**config.mk**
```make
export PLATFORM = asap7
export DESIGN_NAME = cf_input_deser
export DESIGN_NICKNAME = d
export VERILOG_FILES = /design/src/rtl/cf_input_deser.sv
export SDC_FILE = /design/constraint.sdc
export NUM_CORES = 1
export LEC_CHECK = 0
export BUFFER_PORTS_ARGS = -buffer_cell BUFx4_ASAP7_75t_R
export CAP_MARGIN = 5
export CORE_MARGIN = 2
export CORE_UTILIZATION = 41
export CORNER = BC
export CTS_BUF_LIST = BUFx2_ASAP7_75t_R BUFx4_ASAP7_75t_R BUFx8_ASAP7_75t_R
export CTS_CLUSTER_SIZE = 28
export DETAILED_ROUTE_END_ITERATION = 12
export PLACE_DENSITY = 0.72
export SYNTH_ARGS = -nofsm -noshare
export SYNTH_HDL_FRONTEND = slang
export SYNTH_SLANG_ARGS = --single-unit
```
**constraint.sdc**
```tcl
# times in ps, capacitances in fF
create_clock -name clk -period 140 [get_ports clk]
set_input_delay 14 -clock clk [delete_from_list [all_inputs] [get_ports clk]]
set_output_delay 14 -clock clk [all_outputs]
set_load 1 [all_outputs]
```
**src/rtl/cf_input_deser.sv**
```systemverilog
// Serial-to-parallel feeder for the cf stage: collects a framed bit stream into a
// registered NBITS-wide vector and holds it under valid/ready. Optional parity: CF_DESER_PARITY_EN.
module cf_input_deser #(
    parameter int NBITS = 9
) (
    input  logic             clk,
    input  logic             rst,
    input  logic             sin_valid,
    input  logic             sin_data,
    input  logic             sin_start,
    output logic             sin_ready,
    output logic [NBITS-1:0] vec_out,
    output logic             vec_valid,
    input  logic             vec_ready,
    output logic             frame_err,
    output logic [4:0]       bit_cnt,
    output logic [1:0]       dbg_state
);

    // Handshakes: a transfer happens on a rising edge where valid and ready are both 1;
    // the producer holds its data and valid until that edge, ready never waits on valid.

    typedef enum logic [1:0] {
        S_IDLE  = 2'd0,
        S_SHIFT = 2'd1,
        S_HOLD  = 2'd2
    } state_t;

    state_t           r_state;
    state_t           w_state_nxt;
    logic [4:0]       r_bit_cnt;
    logic [4:0]       w_cnt_nxt;
    logic [4:0]       w_wr_idx;
    logic [NBITS-1:0] r_vec;
    logic             r_frame_err;
    logic             w_err;
    logic             w_wr;
    logic             w_accept;
    logic             w_sin_ready;
    logic             w_vec_valid;
`ifdef CF_DESER_PARITY_EN
    logic             w_par_ok;
`endif

    assign w_accept = sin_valid & w_sin_ready;
`ifdef CF_DESER_PARITY_EN
    // Even parity: the trailing bit makes the total count of ones even.
    assign w_par_ok = ~((^r_vec) ^ sin_data);
`endif

    always_ff @(posedge clk) begin
        if (rst) begin
            r_state <= S_IDLE;
        end else begin
            r_state <= w_state_nxt;
        end
    end

    always_comb begin
        w_state_nxt = r_state;
        w_cnt_nxt   = r_bit_cnt;
        w_err       = 1'b0;
        w_wr        = 1'b0;
        w_wr_idx    = r_bit_cnt;
        case (r_state)
            S_IDLE: begin
                if (w_accept) begin
                    if (sin_start) begin
                        w_wr        = 1'b1;
                        w_wr_idx    = 5'd0;
                        w_cnt_nxt   = 5'd1;
                        w_state_nxt = S_SHIFT;
                    end else begin
                        w_err = 1'b1;
                    end
                end
            end
            S_SHIFT: begin
                if (w_accept) begin
                    if (sin_start) begin
                        // Restart mid-frame: the new start bit begins a fresh frame.
                        w_err     = 1'b1;
                        w_wr      = 1'b1;
                        w_wr_idx  = 5'd0;
                        w_cnt_nxt = 5'd1;
`ifdef CF_DESER_PARITY_EN
                    end else if (r_bit_cnt == 5'(NBITS)) begin
                        if (w_par_ok) begin
                            w_cnt_nxt   = r_bit_cnt + 5'd1;
                            w_state_nxt = S_HOLD;
                        end else begin
                            w_err       = 1'b1;
                            w_cnt_nxt   = 5'd0;
                            w_state_nxt = S_IDLE;
                        end
                    end else begin
                        w_wr      = 1'b1;
                        w_cnt_nxt = r_bit_cnt + 5'd1;
                    end
`else
                    end else begin
                        w_wr      = 1'b1;
                        w_cnt_nxt = r_bit_cnt + 5'd1;
                        if (r_bit_cnt == 5'(NBITS - 1)) begin
                            w_state_nxt = S_HOLD;
                        end
                    end
`endif
                end
            end
            S_HOLD: begin
                if (vec_ready) begin
                    w_cnt_nxt   = 5'd0;
                    w_state_nxt = S_IDLE;
                end
            end
            default: begin
                w_cnt_nxt   = 5'd0;
                w_state_nxt = S_IDLE;
            end
        endcase
    end

    always_comb begin
        w_sin_ready = 1'b1;
        w_vec_valid = 1'b0;
        if (r_state == S_HOLD) begin
            w_sin_ready = 1'b0;
            w_vec_valid = 1'b1;
        end
    end

    always_ff @(posedge clk) begin
        if (rst) begin
            r_vec       <= '0;
            r_bit_cnt   <= 5'd0;
            r_frame_err <= 1'b0;
        end else begin
            r_bit_cnt   <= w_cnt_nxt;
            r_frame_err <= w_err;
            for (int k = 0; k < NBITS; k++) begin
                if (w_wr && (w_wr_idx == 5'(k))) begin
                    r_vec[k] <= sin_data;
                end
            end
        end
    end

    assign sin_ready = w_sin_ready;
    assign vec_valid = w_vec_valid;
    assign vec_out   = r_vec;
    assign frame_err = r_frame_err;
    assign bit_cnt   = r_bit_cnt;
    assign dbg_state = r_state;

endmodule

```
Word-level counts from Yosys, hierarchy flattened. Index checks and enable logic that the tools add are counted.

Flip-flop bits (word level): 17. Bits in latches: 0. RAM bits: 0. ROM bits: 0. Bits of input ports: 6. Output and inout bits: 19. Logic and storage cells: 70. Memories kept: 0.

Add/subtract/negate cells: 1. $mul: 0. Div/mod/pow operators: 0. Magnitude comparators: 0. Equal/unequal tests: 17. Shifts and indexed selects: 0. Multiplexer cells: 25. Bitwise operators: 1. Reduce and logical (&&, ||, !) cells: 14.

Operator list (count): $mux W5 (8); $eq A5 B3 Y1 const B (4); $pmux W5 S3 (1); $mux W2 (6); $ne A2 B2 Y1 const B (6); $eq A5 B2 Y1 const B (2); $eq A5 B4 Y1 const B (2); $logic_and A1 B1 Y1 (9); $mux W1 (7); $pmux W2 S3 (1); $reduce_and A6 Y1 (1); $add A5 B1 Y5 const B (1); $eq A5 B1 Y1 const B (1); $logic_not A5 Y1 (1); $pmux W1 S2 (2); $reduce_and A4 Y1 (1); $eq A2 B1 Y1 const B (1); $eq A2 B2 Y1 const B (1); $logic_not A2 Y1 (1); $reduce_or A2 Y1 (1); $and A1 B1 Y1 (1).

Depth between registers and ports, before layout. Gate-level depths: netlist of the first run.

Depth after elaboration: 7. Mapped depth: 5. Depth with buffers taken out: 4.

Least setup slack after synthesis of the first run. No wires, ideal clock.

Kind: register to register. From: register r_state[1], in the netlist dbg_state[1]. To: register r_vec[3], in the netlist vec_out[3]. Library setup time: 10.1 ps. Data arrival time: 152.8 ps. Required time: 129.9 ps. Setup slack: -22.9 ps. Stages on the path, launching flop included: 6. Path buffers: 1. Clock period less this slack: 162.9 ps. Cells stage by stage: DFFHQNx1 BUFx6f NAND2x2 OR5x1 OR5x1 OA211x2.

Word-level cells in the longest chain between the ends: 7. Elaborated cells between the ends (all ways): 13. Classes of those cells: 3 x eq/ne; 6 x mux; 1 x bitwise; 3 x reduce/logical.

Ends and longest elaborated chain: start, declared (RTL line 29) `state_t r_state;`; start signal, assigned (RTL line 55) `r_state <= w_state_nxt;`; $eq A2 B2 Y1 (RTL line 127) `if (r_state == S_HOLD) begin`; $mux W1 (RTL line 127); $and A1 B1 Y1 (RTL line 45) `assign w_accept = sin_valid & w_sin_ready;`; $mux W5 (RTL line 79) `if (w_accept) begin`; $mux W5; $eq A5 B2 Y1 (RTL line 142) `if (w_wr && (w_wr_idx == 5'(k))) begin`; $logic_and A1 B1 Y1 (*) (RTL line 142); end signal, assigned by index (RTL line 143) `r_vec[k] <= sin_data;`; end, declared (RTL line 34) `logic [NBITS-1:0] r_vec;`.

Mark *: on every way between the ends. The rest lies on a longest branch, timed or not. A chain may end at the register's enable or synchronous reset.

Final worst setup path of the first run.
From: register r_state[1], in the netlist dbg_state[1]. To: register r_vec[7], in the netlist vec_out[7].

Word-level cells in the longest chain between the ends: 7. Elaborated cells between the ends (all ways): 13. Classes of those cells: 3 x eq/ne; 6 x mux; 1 x bitwise; 3 x reduce/logical.

Ends and longest elaborated chain (RTL line): $eq A2 B2 Y1 (127); $mux W1 (127); $and A1 B1 Y1 (45); $mux W5 (79); $mux W5; $eq A5 B3 Y1 (142); $logic_and A1 B1 Y1 (*) (142).

Marks and branches as above.

==> qor.csv, run 1 <==
metric,value,unit
wl_per_cell,1.78,µm
diodes,0,
ant_nets,0,
grt_pass1_vias,1378,
clock_latency,35,ps
start_kind,register,
setup_ws,-18.9,ps
leakage,0.0189,µW
min_period,159,ps
path_clk_slew,24,ps
ys_seq_elements,17,
ys_seq_area_share,34.3,%
vdd_drop_max,10500,µV
crit_type,reg -> reg,
power_density,16100,nW/µm²
num_io_pins,25,
violations,setup timing,
worstPathRequired,175,ps
dr.pass1.iters,4,
critPathTopFamily,simple AND/OR/NAND/NOR gates,
fin_worst_skew,2.43,ps
dieArea,98.8,µm²
start_util,43.3,%
first_iter_violations,20,
tightest_slew,29.1,ps
port_buffers,24,
cts_max_level,1,
final_common_cell,BUFx3,
final-hold-violation-count,0,
clock-root-buffer,BUFx2,
max_cap_viol_count,0,
routed_wl,403,µm
rsz0062_at_grt,yes,
fp.dieH,9.94,µm
critPathBufInv,1,
worstPathArrival,194,ps
crit_chain,BUFx6f > NAND2x2 > OR5x1 > OR5x1 > OA211x2,
setup_viol,22,
holdWs,1.71,ps
slew_violations,0,
core,33.4,µm²
end_kind,register,
clk_path_buf_depth,2,
power.total,372,µW
avgSynthCellArea,0.118,µm²
fin_util,69.3,%
syn-cell-area,14.5,µm²
crit_top_cell,OR5x1,
yosysWarningCount,1,
hpwlAfterDp,282,µm
synth_cell_type_count,25,
gp_congestion,0.489,
drive_gt1_share,58.4,%
synthTopCellsByArea,"DFFHQNx1, OA211x2, AND3x1",
vias,1439,
period_share,114,%
cts_sinks,17,
worstPathMaxFanout,3,
synthCells,123,
drc_errors,0,
cts_tree,done,
grt_usage,4.96,%
layout_common_cells,"BUFx3, BUFx6f, BUFx4",
cts-buffers-inserted,3,
syn_nets,129,
nets,192,
syn_to_final_growth,59.9,%
slowest_stage,DFFHQNx2,
status,"complete, but fails checks",
cpPeakStageDelay,49,ps
grt_pass1_wl,640,µm
viasPerCell,6.34,
num_rows,21,
die_w,9.94,µm
grt_overflow,0,
fmax,6290,MHz
max_slew_margin,90.9,%
yosysTopAreaCellShare,34.3,%
hold_path.class,in -> reg,
yosysTopAreaCell,DFFHQNx1,
grt_max_degree,15,
## through the flow
stage	setup TNS (ps)	setup WS (ps)	cells	cell area, µm²
after floorplan	-122	-17.9	123	15.0
after global placement	-148	-14.4	206	20.2
after detailed placement	-179	-17.4	206	20.2
after CTS	-225	-20.4	225	22.7
after global routing	-340	-22.5	227	23.1
final	-273	-18.9	227	23.1
## layout make-up
cell class | count | area [µm²]
multi-input combinational | 76 | 8.16
clock buffer | 3 | 0.219
tap | 42 | 1.22
sequential | 17 | 5.00
inverter | 22 | 1.22
timing repair buffer | 66 | 7.23
clock inverter | 1 | 0.0583
fill | 159 | 10.2
## worst paths after layout
kind                        startpoint                         to  slack, ps  depth (start not counted)
min reg2reg    vec_out[8]$_SDFFE_PP0P_    vec_out[8]$_SDFFE_PP0P_         46                          2
max          dbg_state[1]$_SDFFE_PP0P_    vec_out[7]$_SDFFE_PP0P_        -19                          5
min                                rst  dbg_state[1]$_SDFFE_PP0P_          2                          3
max reg2reg  dbg_state[1]$_SDFFE_PP0P_    vec_out[7]$_SDFFE_PP0P_        -19                          5
## report_power, final
group / total [µW] / switching [µW] / internal, µW
registers: 188 / 1.66 / 186
clock network: 96.9 / 65.4 / 31.6
logic: 87.2 / 37.0 / 50.2
total: 372 / 104 / 268
## Yosys cell counts
master	number
OA21x2	2
AO22x1	1
INVx2	5
AND2x2	6
AND4x1	4
AO32x1	7
BUFx2	1
DFFHQNx1	17
AO21x1	7
OA211x2	10
BUFx6f	1
OR5x1	6
NOR2x1	5
AOI21x1	1
NAND2x1	5
NAND2x2	1
BUFx3	6
AND5x1	1
XOR2x2	1
OR2x2	1
OR3x1	4
INVx1	17
OR4x1	2
AND3x1	10
OAI21x1	2
## state kept, by name, summed over array words and instances (netlist names)
signal and count:
frame_err 1, vec_out 9, dbg_state 2, bit_cnt 5
## cell families (layout without fill, tap and decap cells)
kind of cell | count (synthesis) | in the layout | synth area share, %
AOI/OAI and AO/OA | 30 | 30 | 22.7
buffers and inverters | 30 | 92 | 12.3
DFF | 17 | 17 | 34.3
xor gates and xnor gates | 1 | 1 | 1.11
and+or+nand+nor | 45 | 45 | 29.6
## worst register-to-register path, stage delays in order, from the launching register on
cell	delay, ps
DFFHQNx2	49
BUFx6f	16
NAND2x2	7
OR5x1	32
OR5x1	28
OA211x2	26
## routing by layer
layer | up-vias | global-route usage (%) | wire, µm
M1 | 564 | - | -
M2 | 745 | 10.3 | 143
M3 | 108 | 10.4 | 205
M4 | 22 | 1.60 | 41
M5 | 0 | 1.67 | 12
M6 | 0 | 0 | 0
M7 | - | 0 | 0
## repair_timing
item | in CTS | in global routing
hold buffers | 1 | 0
hold endpoints to repair | 1 | 0
endpoints found under the setup margin | 24 | 25
resized for setup | 30 | 9
setup buffers | 14 | 2
pin swaps | 17 | 13
(Power assumes the default switching activity.)
==> inputs of run 2 (changes only) <==
--- a/config.mk
+++ b/config.mk
@@ -13,6 +13,7 @@
 export CTS_BUF_LIST = BUFx2_ASAP7_75t_R BUFx4_ASAP7_75t_R BUFx8_ASAP7_75t_R
 export CTS_CLUSTER_SIZE = 28
 export DETAILED_ROUTE_END_ITERATION = 12
+export GPL_TIMING_DRIVEN = 0
 export PLACE_DENSITY = 0.72
 export SYNTH_ARGS = -nofsm -noshare
 export SYNTH_HDL_FRONTEND = slang
==> run 2 against run 1 <==
Net effect: the flow still finishes with violations (setup timing); non-clock buffer count down 11; clock power fell by 0.8%; first-iteration DRC count is 75% higher; register-to-register slack gained 2 ps; routed wire length down 8.9%; combinational power decreased by 9.6%; setup slack improved by 2.5 ps; power fell by 2.6%; sequential cell count unchanged; maximum frequency rose by 1.6%; critical endpoint is now bit_cnt[4]$_SDFFE_PP0P_; largest cell class unchanged.
==> qor.csv, run 2 (synthesized netlist as in run 1, its figures left out) <==
metric,value,unit,change
cts_tree,done,,unchanged
rrSetupSlack,-16,ps,was -19 ps
power_density,16600,nW/µm²,was 16100 nW/µm²
setup_viol,20,,was 22
rsz0062_at_grt,yes,,unchanged
fin_worst_skew,2.58,ps,was 2.43 ps
clock-root-buffer,BUFx2,,unchanged
tightest_slew,27.0,ps,was 29.1 ps
setup_ws,-16.4,ps,was -18.9 ps
p_int,267,µW,was 268 µW
largest_reg_flops,9,,unchanged
routed_wl,367,µm,was 403 µm
leakage,0.0174,µW,was 0.0189 µW
status,"complete, but fails checks",,unchanged
hpwlAfterDp,254,µm,was 282 µm
max_cap_viol_count,0,,unchanged
port_buffers,24,,unchanged
end_kind,register,,unchanged
fp.dieH,9.94,µm,unchanged
stdcell_count,216,,was 227
clk_path_buf_depth,2,,unchanged
seqPwrFrac,51.7,%,was 50.5%
multi_input_area,8.16,µm²,unchanged
hold_path.class,in -> reg,,unchanged
num_rows,21,,unchanged
fmax,6390,MHz,was 6290 MHz
worstPathMaxFanout,7,,was 3
cts_max_level,1,,unchanged
num_io_pins,25,,unchanged
drc_errors,0,,unchanged
nets,181,,was 192
dieArea,98.8,µm²,unchanged
violations,setup timing,,unchanged
holdWs,1.39,ps,was 1.71 ps
gp_congestion,0.474,,was 0.489
p_comb_share,21.8,%,was 23.5%
final-hold-violation-count,0,,unchanged
syn_to_final_growth,50.9,%,was 59.9%
dp.cells,189,,was 206
preCtsSetupSlack,-26.2,ps,was -17.4 ps
clock_latency,33,ps,was 35 ps
drive_gt1_share,54.6,%,was 58.4%
slew_violations,0,,unchanged
vias,1374,,was 1439
vdd_drop_max,11900,µV,was 10500 µV
worstPathRequired,175,ps,about the same
crit_type,reg -> reg,,unchanged
start_kind,register,,unchanged
period_share,112,%,was 114%
core,33.4,µm²,unchanged
layout_common_cells,"BUFx3, BUFx4, DFFHQNx1",,"was BUFx3, BUFx6f, BUFx4"
grt_overflow,0,,unchanged
diodes,0,,unchanged
die_w,9.94,µm,unchanged
seqCellArea,4.97,µm²,was 5.00 µm²
fin_util,65.4,%,was 69.3%
cts_sinks,17,,unchanged
grt_pass1_vias,1248,,was 1378
max_slew_margin,91.6,%,was 90.9%
first_iter_violations,35,,was 20
start_util,43.3,%,unchanged
min_period,156,ps,was 159 ps
grt_max_degree,11,,was 15
path_clk_slew,22,ps,was 24 ps
p_sw_share,26.1,%,was 28.0%
final.setup.tns,-171,ps,was -273 ps
n_fill_cell,168,,was 159
power_frac_clock,26.5,%,was 26.1%
worstPathArrival,191,ps,was 194 ps
wl_per_cell,1.70,µm,was 1.78 µm
cts-buffers-inserted,3,,unchanged
viasPerCell,6.36,,was 6.34
dr.pass1.iters,2,,was 4
grt_usage,4.41,%,was 4.96%
grt_pass1_wl,581,µm,was 640 µm
switchingPower,94.6,µW,was 104 µW
ant_nets,0,,unchanged
run 2: path summary, 6_finish.rpt:
check                                from                   endpoint  cells past startpoint
setup / recovery  bit_cnt[2]$_SDFFE_PP0P_    bit_cnt[4]$_SDFFE_PP0P_                      6
setup reg to reg  bit_cnt[2]$_SDFFE_PP0P_    bit_cnt[4]$_SDFFE_PP0P_                      6
hold / removal                        rst  dbg_state[1]$_SDFFE_PP0P_                      3
hold reg to reg   vec_out[8]$_SDFFE_PP0P_    vec_out[8]$_SDFFE_PP0P_                      2
run 2: final cells by class:
class                   instances  area share, %
clock buffers                   4           1.34
repair buffers                 47           22.3
plain buffers                   8           4.74
multi-input cells              76           37.4
well taps                      42           5.61
inverters                      22           5.81
flip-flops and latches         17           22.8
run 2: metrics by stage:
step,instance area [µm²],total power (µW)
final,21.8,362
after global routing,21.8,372
after CTS,20.8,356
after detailed placement,18.7,254
after global placement,18.7,254
after floorplan,15.0,236
run 2: power groups by stage:
stage	registers [µW]	logic (µW)	clock network (µW)
global route	187	81.5	103
finish	187	78.8	96.1
floorplan	194	41.6	0
detailed placement	194	60.1	0
CTS	187	71.4	97.8
global placement	194	59.7	0
run 2: layer usage:
layer  track usage (%)  part of all wire, %  wire (µm)  up-vias
M3                9.34                   51        189       90
M4                2.05                  9.0         33       21
M5               0.917                  2.7         10        0
M2                8.99                   36        133      721
M6                   0                    0          0        0
M1                   -                    -          -      542
M7                   0                    0          0        -
run 2: what timing repair did:
| item | in CTS | in global routing |
|---|---|---|
| resized for setup | 23 | 8 |
| endpoints found under the hold margin | 1 | 0 |
| cloned | 0 | 0 |
| setup endpoints to repair | 20 | 22 |
| hold buffers | 1 | 0 |
| pin swaps | 28 | 9 |
| setup buffers | 12 | 10 |
run 2: critical path, stage by stage, from the launching register on:
cell,delay [ps]
DFFHQNx1,40
BUFx6f,18
BUFx3,16
OR3x1,23
OR2x2,17
AO32x1,22
AO32x1,21
